$ cat src/rtl/fetch_ctrl_pkg.sv
// rtl/fetch_ctrl_pkg.sv - shared constants for the fetch sequencer
package fetch_ctrl_pkg;

    localparam int          INST_W             = 32;
    localparam int          PC_INC             = 4;
    localparam int          DEFAULT_FIFO_DEPTH = 2;
    localparam logic [31:0] DEFAULT_RESET_PC   = 32'h0000_0000;

endpackage

$ cat src/rtl/fetch_ctrl_fifo.sv
// rtl/fetch_ctrl_fifo.sv - synchronous instruction buffer with clear, used by fetch_ctrl
module fetch_fifo #(
    parameter int DEPTH = 2,
    parameter int WIDTH = 64
) (
    input  logic                       clk,
    input  logic                       rst,
    input  logic                       clear,
    input  logic                       push,
    input  logic [WIDTH-1:0]           push_data,
    input  logic                       pop,
    output logic [WIDTH-1:0]           head_data,
    output logic [$clog2(DEPTH):0]     count,
    output logic                       empty
);

    localparam int PTR_W = $clog2(DEPTH);
    localparam int CNT_W = PTR_W + 1;

    logic [WIDTH-1:0] mem [DEPTH];
    logic [PTR_W-1:0] wr_ptr;
    logic [PTR_W-1:0] rd_ptr;
    logic             full;
    logic             do_pop;

    assign empty     = (count == '0);
    assign full      = (count == CNT_W'(DEPTH));
    assign do_pop    = pop && !empty;
    assign head_data = mem[rd_ptr];

    // Storage carries no reset; validity is tracked entirely by count.
    always_ff @(posedge clk) begin
        if (push) begin
            mem[wr_ptr] <= push_data;
        end
    end

    always_ff @(posedge clk) begin
        if (rst || clear) begin
            wr_ptr <= '0;
            rd_ptr <= '0;
            count  <= '0;
        end else begin
            if (push) begin
                wr_ptr <= wr_ptr + PTR_W'(1);
            end
            if (do_pop) begin
                rd_ptr <= rd_ptr + PTR_W'(1);
            end
            case ({push, do_pop})
                2'b10:   count <= count + CNT_W'(1);
                2'b01:   count <= count - CNT_W'(1);
                default: count <= count;
            endcase
        end
    end

    // The parent only issues a read when a slot is guaranteed on return.
    assert property (@(posedge clk) disable iff (rst) !(push && full && !clear));

endmodule

$ cat src/rtl/fetch_ctrl.sv
// rtl/fetch_ctrl.sv - fetch sequencer: PC ownership, ROM read issue, redirect/halt, decode handshake
module fetch_ctrl
    import fetch_ctrl_pkg::*;
#(
    parameter int                ADDR_W     = 32,
    parameter logic [ADDR_W-1:0] RESET_PC   = ADDR_W'(DEFAULT_RESET_PC),
    parameter int                FIFO_DEPTH = DEFAULT_FIFO_DEPTH
) (
    input  logic              clk,
    input  logic              rst,
    output logic              imem_en,
    output logic [ADDR_W-1:0] imem_addr,
    input  logic [31:0]       imem_rdata,
    input  logic              redirect_valid,
    input  logic [ADDR_W-1:0] redirect_pc,
    output logic              id_valid,
    output logic [31:0]       id_inst,
    output logic [ADDR_W-1:0] id_pc,
    input  logic              id_ready,
    input  logic              halt_req,
    output logic              halt_ack
);

    localparam int CNT_W = $clog2(FIFO_DEPTH) + 1;
    localparam int ENT_W = INST_W + ADDR_W;

    logic [ADDR_W-1:0] fetch_pc;
    logic [ADDR_W-1:0] inflight_pc;
    logic              inflight;
    logic [CNT_W-1:0]  count;
    logic              fifo_empty;
    logic [ENT_W-1:0]  head;
    logic              pop;
    logic              push;
    logic              kill;
    logic              issue;
    logic [CNT_W:0]    occupancy;

    assign id_valid = !rst && !fifo_empty;
    assign pop      = id_valid && id_ready;

    // Credit check: a read is only launched if its data has a guaranteed slot.
    assign occupancy = {1'b0, count} + (CNT_W+1)'(inflight) - (CNT_W+1)'(pop);
    assign issue     = !rst && !halt_req && (occupancy < (CNT_W+1)'(FIFO_DEPTH));

    assign imem_en   = issue;
    assign imem_addr = redirect_valid ? redirect_pc : fetch_pc;

    // A response landing in a redirect cycle belongs to the old path.
    assign kill = redirect_valid;
    assign push = inflight && !kill;

    always_ff @(posedge clk) begin
        if (rst) begin
            fetch_pc    <= RESET_PC;
            inflight_pc <= RESET_PC;
            inflight    <= 1'b0;
            halt_ack    <= 1'b0;
        end else begin
            inflight <= issue;
            halt_ack <= halt_req && !issue;
            if (issue) begin
                fetch_pc    <= imem_addr + ADDR_W'(PC_INC);
                inflight_pc <= imem_addr;
            end else if (redirect_valid) begin
                fetch_pc <= redirect_pc;
            end
        end
    end

    fetch_fifo #(
        .DEPTH (FIFO_DEPTH),
        .WIDTH (ENT_W)
    ) u_fifo (
        .clk       (clk),
        .rst       (rst),
        .clear     (redirect_valid),
        .push      (push),
        .push_data ({imem_rdata, inflight_pc}),
        .pop       (pop),
        .head_data (head),
        .count     (count),
        .empty     (fifo_empty)
    );

    assign id_inst = head[ENT_W-1 -: INST_W];
    assign id_pc   = head[ADDR_W-1:0];

endmodule
$ cat config.mk
export PLATFORM = ihp-sg13g2
export DESIGN_NAME = fetch_ctrl
export DESIGN_NICKNAME = d
export VERILOG_FILES = /design/src/rtl/fetch_ctrl_pkg.sv /design/src/rtl/fetch_ctrl_fifo.sv /design/src/rtl/fetch_ctrl.sv
export SDC_FILE = /design/constraint.sdc
export NUM_CORES = 1
export LEC_CHECK = 0
export ABC_CLOCK_PERIOD_IN_PS = 1800
export BUFFER_PORTS_ARGS = -buffer_cell sg13g2_buf_2
export CAP_MARGIN = 20
export CORE_ASPECT_RATIO = 0.75
export CORE_MARGIN = 18
export CORE_UTILIZATION = 35
export DETAILED_ROUTE_END_ITERATION = 16
export GPL_TIMING_DRIVEN = 0
export PLACE_DENSITY = 0.55
export SETUP_SLACK_MARGIN = 0.05
export SYNTH_ARGS = -nofsm -noshare
export SYNTH_HDL_FRONTEND = slang
export SYNTH_HIERARCHICAL = 1
export SYNTH_SLANG_ARGS = --single-unit
export TNS_END_PERCENT = 20
$ cat constraint.sdc
create_clock -name clk -period 1.8 [get_ports clk]
set_clock_uncertainty 0.2 [all_clocks]
set_input_delay 0.36 -clock clk [delete_from_list [all_inputs] [get_ports clk]]
set_output_delay 0.36 -clock clk [all_outputs]
set_load 0.02 [all_outputs]
==> flow_summary.json, run 1 <==
{
  "final_common_cell": "tiehi",
  "critPathCaptureType": "output pin",
  "p_leak_uw": 1.69,
  "worst_path_most_repeated_cell": "buf_16",
  "hold_ws_ps": 44.8,
  "area_delta_synth_final_pct": 44.7,
  "path_clk_slew_ps": 30,
  "cts_tree": "done",
  "final-setup-viol-count": 12,
  "die_x_microns": 292,
  "p_seq_frac": 0.545,
  "cellPowerDensity_nw_per_um2": 490,
  "first_pass_iters": 4,
  "yosysWarningCount": 4,
  "routed_wl_microns": 37400,
  "vias": 6733,
  "min_period_ps": 1930,
  "nets": 1356,
  "p_sw_uw": 2200,
  "finalHoldViolCount": 0,
  "initial_core_util": 0.357,
  "grt_usage": 0.0737,
  "viasPerCell": 5.21,
  "dpl.cell_count": 1151,
  "finalMaxSlewViolations": 0,
  "multi_input_area_sq_um": 6630,
  "reg2reg_to": "inflight_pc[19]",
  "dp_slack_ps": -2330,
  "ys.flop_type": "dfrbpq_1",
  "final_cell_area_sq_um": 25000,
  "critPathSlowestCell": "dfrbpq_2",
  "cts_buffers": 49,
  "worstMarginPinSlew_ps": 278,
  "rsz0062_at_grt": "yes",
  "synth_comb_area_leader": "multiplexers",
  "r2r_cells": 14,
  "root_buffer": "buf_8",
  "combPwrFrac": 0.123,
  "first_iter_violations": 282,
  "detail_route.wl_per_cell_microns": 29.0,
  "dpl_cell_area_sq_um": 20500,
  "grt_pass1_wl_microns": 55300,
  "p_int_uw": 10000,
  "synth_xor_area_frac": 0.0143,
  "path_class": "flop to output pin",
  "violations": "max-fanout violations, negative setup slack",
  "io_pins": 168,
  "synthCells": 743,
  "drc": 0,
  "hold_path.class": "input pin to flop",
  "antenna_found_initial": 0,
  "die_area_sq_um": 66700,
  "grt_pass1_vias": 7332,
  "synth.area.mux_share": 0.234,
  "drive_gt1_frac": 0.279,
  "final_util": 0.516,
  "coreArea_sq_um": 48400,
  "fill_cells": 2613,
  "portBuffers": 167,
  "crit_arrival_ps": 1370,
  "relSlewSlack": 0.889,
  "synth_simple_gate_area_share": 0.110,
  "peakVddDrop_mv": 18.6,
  "drv_fanout": 1,
  "status": "finished with violations",
  "layout_setup_ws_ps": -130,
  "drv_cap": 0,
  "ys_seq_area_frac": 0.565,
  "die_h_microns": 228,
  "critPathMaxFanout": 5,
  "hpwl_microns": 27800,
  "worstSetupEndpoint": "imem_en",
  "worstSkewPairLatency_ps": 380,
  "nWellTaps": 0,
  "synth-compound-area-share": 0.0151,
  "cp-startpoint": "u_fifo/count[1]",
  "grt_max_degree": 17,
  "synthDistinctLibCells": 34,
  "syn_area_per_cell_sq_um": 23.2,
  "numClockSinks": 199,
  "grt_overflow": 0,
  "netlist_area_sq_um": 17200,
  "fin_crit_sh": 1.07,
  "h-tree-depth": 5,
  "cp.required_ps": 1240,
  "place.gp.congestion": 0.491,
  "critPathLaunchType": "flop",
  "synth_seq_cells": 199,
  "cp_slowest_stage_delay_ps": 190,
  "r2r_start": "u_fifo/count[1]",
  "layoutNonFillerInstCount": 1292,
  "p_clk_frac": 0.332,
  "max_freq_mhz": 518,
  "regArea_sq_um": 9750,
  "final_cell_mix": "tiehi, mux2_1, dfrbpq_1, buf_2, buf_8",
  "swShare": 0.179,
  "reg2reg_slack_ps": -50,
  "diodes": 0,
  "ant_nets": 0,
  "path_cells": "buf_8, nor2_2, nor2_2, buf_2, a21oi_2, or3_1, buf_8, inv_8, buf_16, buf_16, buf_16",
  "core.rowCount": 50,
  "clk_path_buf_depth": 3
}
## layout make-up
| cell class | count | area share |
|---|---|---|
| clock buffers | 49 | 0.0603 |
| tie cells | 199 | 0.0579 |
| flip-flops and latches | 199 | 0.391 |
| multi-input cells | 483 | 0.266 |
| inverters | 12 | 0.00364 |
| plain buffers | 46 | 0.0502 |
| clock inverters | 7 | 0.00153 |
| repair buffers | 297 | 0.170 |
## flip-flops by register name, indices dropped and copies added, names as in the netlist, named ones only
name	cells
u_fifo/mem	128
fetch_pc	32
inflight_pc	32
u_fifo/count	2
halt_ack	1
inflight	1
u_fifo/rd_ptr	1
u_fifo/wr_ptr	1
## synthesized netlist by cell type (7+ instances only)
master,count,area (sq um)
dfrbpq_1,199,9750
buf_1,19,138
nand2b_1,8,72.6
nand3_1,8,72.6
mux2_1,215,3900
buf_16,15,680
and2_1,9,81.6
a21oi_1,13,118
nand2_1,19,138
nor4_1,9,98.0
mux2_2,7,140
nor3_1,44,399
nor2_1,88,639
nand4_1,7,76.2
inv_1,11,59.9
o21ai_1,9,81.6
buf_2,9,81.6
xnor2_1,16,232
## power groups by stage
stage	logic, uW	clock network [uW]	registers, uW
finish	1510	4060	6660
global route	1630	4330	6700
CTS	1480	4140	6670
detailed placement	1210	0	6720
global placement	1190	0	6710
floorplan	782	0	6670
## routing by layer
metal | global-route usage | wire length [microns] | vias to the layer above
Metal3 | 0.131 | 18000 | 61
Metal2 | 0.167 | 19100 | 3012
Metal1 | - | - | 3660
Metal4 | 0 | 334 | 0
Metal5 | 0 | 0 | -
## critical path: cells and delay by family, from the launching register on
kind	cells	cell delay (ps)
AOI/OAI and AO/OA	1	50
DFF	1	190
and+or+nand+nor	3	260
buffers and inverters	7	480
## how the worst min path moves through the flow
| stage | slack (ps) | cells after the start | startpoint | to |
|---|---|---|---|---|
| 3_3_place_gp | 110 | 1 | u_fifo/mem[0][16] | u_fifo/mem[0][16] |
| 2_1_floorplan | 90 | 2 | inflight_pc[2] | inflight_pc[2] |
| 6_report | 40 | 3 | rst | flop |
| 4_1_cts | 2 | 3 | rst | flop |
| 3_5_place_dp | 110 | 1 | u_fifo/mem[0][30] | u_fifo/mem[0][30] |
| 5_1_grt | 30 | 3 | rst | u_fifo/count[1] |
## what timing repair did
| item | in CTS | in global routing |
|---|---|---|
| gates resized for setup | 197 | 57 |
| hold buffers | 35 | 0 |
| pin swaps | 7 | 23 |
| endpoints found under the setup margin | 289 | 157 |
| hold endpoints to repair | 70 | 0 |
| setup buffers | 30 | 24 |
## stage by stage
step	power, uW	setup TNS, ps
floorplan	7450	0
global placement	7910	-86360
detailed placement	7940	-353280
CTS	12300	-1180
global route	12700	-3410
finish	12200	-518
## logic make-up after synthesis
group | after synthesis
xor gates and xnor gates | 17
DFF | 199
and+or+nand+nor | 217
muxes | 222
AOI/OAI and AO/OA | 27
other | 2
buffers and inverters | 59
(Power assumes the default switching activity.)
==> run 2: changes to the inputs <==
GPL_TIMING_DRIVEN = not set   (was 0)
==> run 2 against run 1 <==
Net effect:
- the flow finishes with violations (max-fanout violations)
- cell count increased by 0.70%
- sequential share of layout area rose by 1.3 points
- worst hold slack improved by 39 ps
- final area shrank 3.3%
- routed wire length down 9.5%
- global-route usage is 0.62 points lower
- flip-flop and latch count unchanged
- sequential power barely moved
- critical endpoint unchanged
- largest cell class unchanged
- largest power group unchanged
==> flow_summary.json, run 2 (synthesis results as in run 1) <==
{
  "grt_usage": 0.0674,
  "swShare": 0.177,
  "wl_metal3_microns": 15700,
  "area_delta_synth_final_pct": 39.9,
  "worst_path_most_repeated_cell": "buf_16",
  "drt-metal2-wl_microns": 17900,
  "nWellTaps": 0,
  "first_pass_iters": 4,
  "combPwrFrac": 0.122,
  "initial_core_util": 0.357,
  "final_util": 0.499,
  "nets": 1365,
  "finalHoldViolCount": 0,
  "grt_pass1_wl_microns": 51900,
  "diodes": 0,
  "p_int_uw": 10000,
  "hold_path.class": "input pin to flop",
  "p_sw_uw": 2160,
  "vias": 6643,
  "tns_ps": 0,
  "die_x_microns": 292,
  "grt_max_degree": 17,
  "critPathLaunchType": "flop",
  "top_register": "u_fifo/mem",
  "p_clk_frac": 0.331,
  "cp_slowest_stage_delay_ps": 210,
  "max_freq_mhz": 570,
  "violations": "max-fanout violations",
  "cts_buffers": 49,
  "wl_metal4_microns": 168,
  "worstSkewPairLatency_ps": 380,
  "root_buffer": "buf_8",
  "worstMarginPinSlew_ps": 266,
  "final-setup-viol-count": 0,
  "hpwl_microns": 26000,
  "final_cell_mix": "mux2_1, tiehi, dfrbpq_1, buf_2, buf_8",
  "drv_fanout": 1,
  "peakVddDrop_mv": 19.3,
  "die_area_sq_um": 66700,
  "largest_reg_flops": 128,
  "detail_route.wl_per_cell_microns": 26.0,
  "cts_tree": "done",
  "first_iter_violations": 247,
  "dpl.cell_count": 1200,
  "h-tree-depth": 5,
  "relSlewSlack": 0.894,
  "critPathCaptureType": "output pin",
  "finalMaxSlewViolations": 0,
  "critPathSlowestCell": "dfrbpq_2",
  "viasPerCell": 5.11,
  "path_cells": "buf_1, o21ai_1, nand3_1, or3_1, buf_8, inv_8, buf_16, buf_16",
  "path_class": "flop to output pin",
  "min_period_ps": 1750,
  "hold_ws_ps": 83.4,
  "drc": 0,
  "fill_cells": 2722,
  "p_seq_frac": 0.547,
  "fin_crit_sh": 0.974,
  "place.gp.congestion": 0.498,
  "drv_cap": 0,
  "status": "finished with violations",
  "crit_arrival_ps": 1190,
  "layoutNonFillerInstCount": 1301,
  "critPathMaxFanout": 5,
  "io_pins": 168,
  "cp.required_ps": 1240,
  "reg_top3": "u_fifo/mem (128), fetch_pc (32), inflight_pc (32)",
  "rsz0062_at_grt": "yes",
  "path_clk_slew_ps": 30,
  "layout_setup_ws_ps": 46.9,
  "coreArea_sq_um": 48400,
  "portBuffers": 167,
  "p_leak_uw": 1.71,
  "drive_gt1_frac": 0.249,
  "core.rowCount": 50,
  "ant_nets": 0,
  "grt_overflow": 0,
  "grt_pass1_vias": 7406,
  "antenna_found_initial": 0,
  "clk_path_buf_depth": 3,
  "dp_slack_ps": -169,
  "numClockSinks": 199,
  "routed_wl_microns": 33900,
  "die_h_microns": 228,
  "cellPowerDensity_nw_per_um2": 505
}
==> run 2: cell count changes in the layout (fill, tap and decap cells not counted), moves of 5 or more <==
cell    delta
buf_1     +28
buf_16    -22
buf_8      +5
nor3_1     +5
nor3_2     -5
nor4_1     +5
nor4_2     -5
==> run 2: final cells by class <==
cell class / instances / area (sq um) / area share
Sequential cell: 199 / 9750 / 0.404
Multi-Input combinational cell: 483 / 6520 / 0.270
Timing Repair Buffer: 352 / 4790 / 0.198
Tie cell: 199 / 1440 / 0.0598
Clock inverter: 7 / 38.1 / 0.00158
Inverter: 12 / 83.5 / 0.00346
Clock buffer: 49 / 1500 / 0.0623
==> run 2: stage by stage <==
| step | total power, uW | area [sq um] |
|---|---|---|
| after floorplan | 7450 | 18700 |
| after global placement | 7940 | 20700 |
| after detailed placement | 7950 | 20800 |
| after CTS | 12100 | 23200 |
| after global routing | 12600 | 24100 |
| final | 12200 | 24100 |
==> run 2: routing by layer <==
layer / GRT usage / up-vias / part of all wire
Metal1: - / 3671 / -
Metal2: 0.158 / 2925 / 0.53
Metal5: 0 / - / 0
Metal3: 0.116 / 47 / 0.46
Metal4: 0 / 0 / 0.0050
==> run 2: what timing repair did <==
item,in CTS,in global routing
endpoints found under the hold margin,66,0
setup endpoints to repair,67,92
hold buffers,34,0
gates cloned,0,0
resized for setup,49,73
pin swaps,2,3
setup buffers,7,4
==> run 2: critical path, delay by kind of cell (launching register included) <==
kind | cells | cell delay, ps
compound gates | 1 | 40
buf+inv | 5 | 320
flops | 1 | 210
simple gates | 2 | 250
==> run 2: power by group through the flow <==
stage | registers (uW) | clock network, uW | logic, uW
floorplan | 6670 | 0 | 782
detailed placement | 6730 | 0 | 1220
finish | 6670 | 4040 | 1480
global placement | 6720 | 0 | 1220
CTS | 6670 | 4120 | 1340
global route | 6700 | 4300 | 1610
==> run 2: worst paths after layout <==
kind,from,endpoint,slack (ps),cells past startpoint
worst max-delay path,u_fifo/count[1],imem_en,50,8
worst min-delay path,redirect_pc[31],fetch_pc[31],80,4
worst max register to register,u_fifo/count[1],fetch_pc[26],130,10
worst min register to register,u_fifo/mem[1][39],u_fifo/mem[1][39],110,1
==> run 3: changes to the inputs <==
CORE_UTILIZATION = 52   (was 35)
CTS_BUF_LIST = sg13g2_buf_8   (was not set)
PLACE_DENSITY = 0.77   (was 0.55)
SLEW_MARGIN = 5   (was not set)
==> run 3 against run 2 <==
Net effect:
- the run still ends with max-fanout violations unresolved
- total power down 8.9%
- final area down 9.2%
- cell count down 4.5%
- routed wire length down 6.7%
- first-iteration DRC count up 10%
- non-clock buffer count down 58
- largest cell class unchanged
- maximum frequency up 2.8%
- flip-flop and latch count unchanged
- worst hold slack worse by 27 ps
- highest routed layer is now Metal5
==> flow_summary.json, run 3 (synthesis results as in run 1) <==
{
  "status": "finished with violations",
  "violations": "max-fanout violations",
  "detail_route.wl_per_cell_microns": 25.4,
  "nets": 1307,
  "root_buffer": "buf_8",
  "critPathLaunchType": "input pin",
  "hold_ws_ps": 56.3,
  "drc": 0,
  "h-tree-depth": 5,
  "nWellTaps": 0,
  "diodes": 0,
  "power_uw": 11100,
  "top_register": "u_fifo/mem",
  "reg_top3": "u_fifo/mem (128), fetch_pc (32), inflight_pc (32)",
  "viasPerCell": 5.18,
  "finalHoldViolCount": 0,
  "die_h_microns": 194,
  "die_area_sq_um": 47700,
  "vias": 6442,
  "worstMarginPinSlew_ps": 228,
  "grt_pass1_wl_microns": 48500,
  "path_class": "input pin to output pin",
  "worst_path_most_repeated_cell": "buf_8",
  "largest_reg_flops": 128,
  "cp_slowest_stage_delay_ps": 150,
  "cp.required_ps": 1240,
  "cp.buffers_inverters": 7,
  "critPathMaxFanout": 8,
  "core.rowCount": 41,
  "tns_ps": 0,
  "coreArea_sq_um": 32500,
  "routed_wl_microns": 31600,
  "critPathCaptureType": "output pin",
  "io_pins": 168,
  "final_util": 0.674,
  "cp_top_family": "buffers and inverters",
  "first_pass_iters": 4,
  "max_freq_mhz": 586,
  "path_clk_slew_ps": 30,
  "drv_fanout": 1,
  "p_leak_uw": 0.813,
  "min_period_ps": 1710,
  "numClockSinks": 199,
  "fin_crit_sh": 0.947,
  "first_iter_violations": 272,
  "grt_overflow": 0,
  "final_cell_mix": "mux2_1, tiehi, dfrbpq_1, buf_2, nor2_1",
  "cts_buffers": 49,
  "grt_max_degree": 17,
  "ant_nets": 0,
  "fill_cells": 1515,
  "antenna_found_initial": 0,
  "grt_usage": 0.0879,
  "area_delta_synth_final_pct": 27.1,
  "cellPowerDensity_nw_per_um2": 507,
  "die_x_microns": 246,
  "crit_arrival_ps": 1150,
  "portBuffers": 167,
  "final_common_cell": "mux2_1",
  "relSlewSlack": 0.909,
  "dpl_cell_area_sq_um": 20500,
  "worstSkewPairLatency_ps": 300,
  "hpwl_microns": 24700,
  "final-setup-viol-count": 0,
  "finalMaxSlewViolations": 0,
  "place.gp.congestion": 0.532,
  "clk_path_buf_depth": 3,
  "cts_tree": "done",
  "peakVddDrop_mv": 8.63,
  "initial_core_util": 0.531,
  "drive_gt1_frac": 0.237,
  "hold_path.class": "input pin to flop",
  "drv_cap": 0,
  "grt_pass1_vias": 7147,
  "path_cells": "buf_8, buf_8, buf_8, buf_8, buf_8, mux2_1, buf_4, buf_2",
  "critPathSlowestCell": "mux2_1",
  "final_cell_area_sq_um": 21900,
  "rsz0062_at_grt": "yes"
}
## run 3: cell types whose count changed in the layout (fill, tap and decap cells not counted), sizes merged
cell and change:
dlygate4sd3 -34, buf -24
## run 3: path summary, 6_finish.rpt
| check | from | to | slack, ps | depth (start not counted) |
|---|---|---|---|---|
| setup / recovery | redirect_valid | imem_addr[24] | 90 | 8 |
| hold / removal | imem_rdata[22] | u_fifo/mem[0][54] | 60 | 2 |
| setup reg to reg | u_fifo/count[0] | fetch_pc[5] | 160 | 9 |
| hold reg to reg | u_fifo/mem[1][52] | u_fifo/mem[1][52] | 110 | 1 |
## run 3: report_power, final
part	internal [uW]	switching, uW
logic	620	591
registers	6530	144
clock network	2010	1220
## run 3: area by class of cell
class,count,area [sq um],share of cell area
clock buffers,49,1160,0.0527
clock inverters,7,38.1,0.00174
inverters,12,70.8,0.00323
multi-input cells,483,6480,0.296
flip-flops and latches,199,9750,0.445
tie cells,199,1440,0.0659
repair buffers,294,2980,0.136
## run 3: repair_timing
item,CTS,global route
pin swaps,4,4
resized for setup,17,12
hold buffers,0,0
endpoints found under the setup margin,75,42
setup buffers,2,6
## run 3: routing by layer
layer / up-vias / track usage / wire, microns
Metal5: - / 0 / 14
Metal4: 2 / 0 / 295
Metal3: 61 / 0.142 / 14000
Metal2: 2830 / 0.219 / 17200
Metal1: 3549 / - / -
## run 3: through the flow
step           instances  worst slack, ps
2_1_floorplan        940             7.01
3_3_place_gp        1178             -205
3_5_place_dp        1179             -470
4_1_cts             1237             62.1
5_1_grt             1243             32.6
6_report            1243             94.7
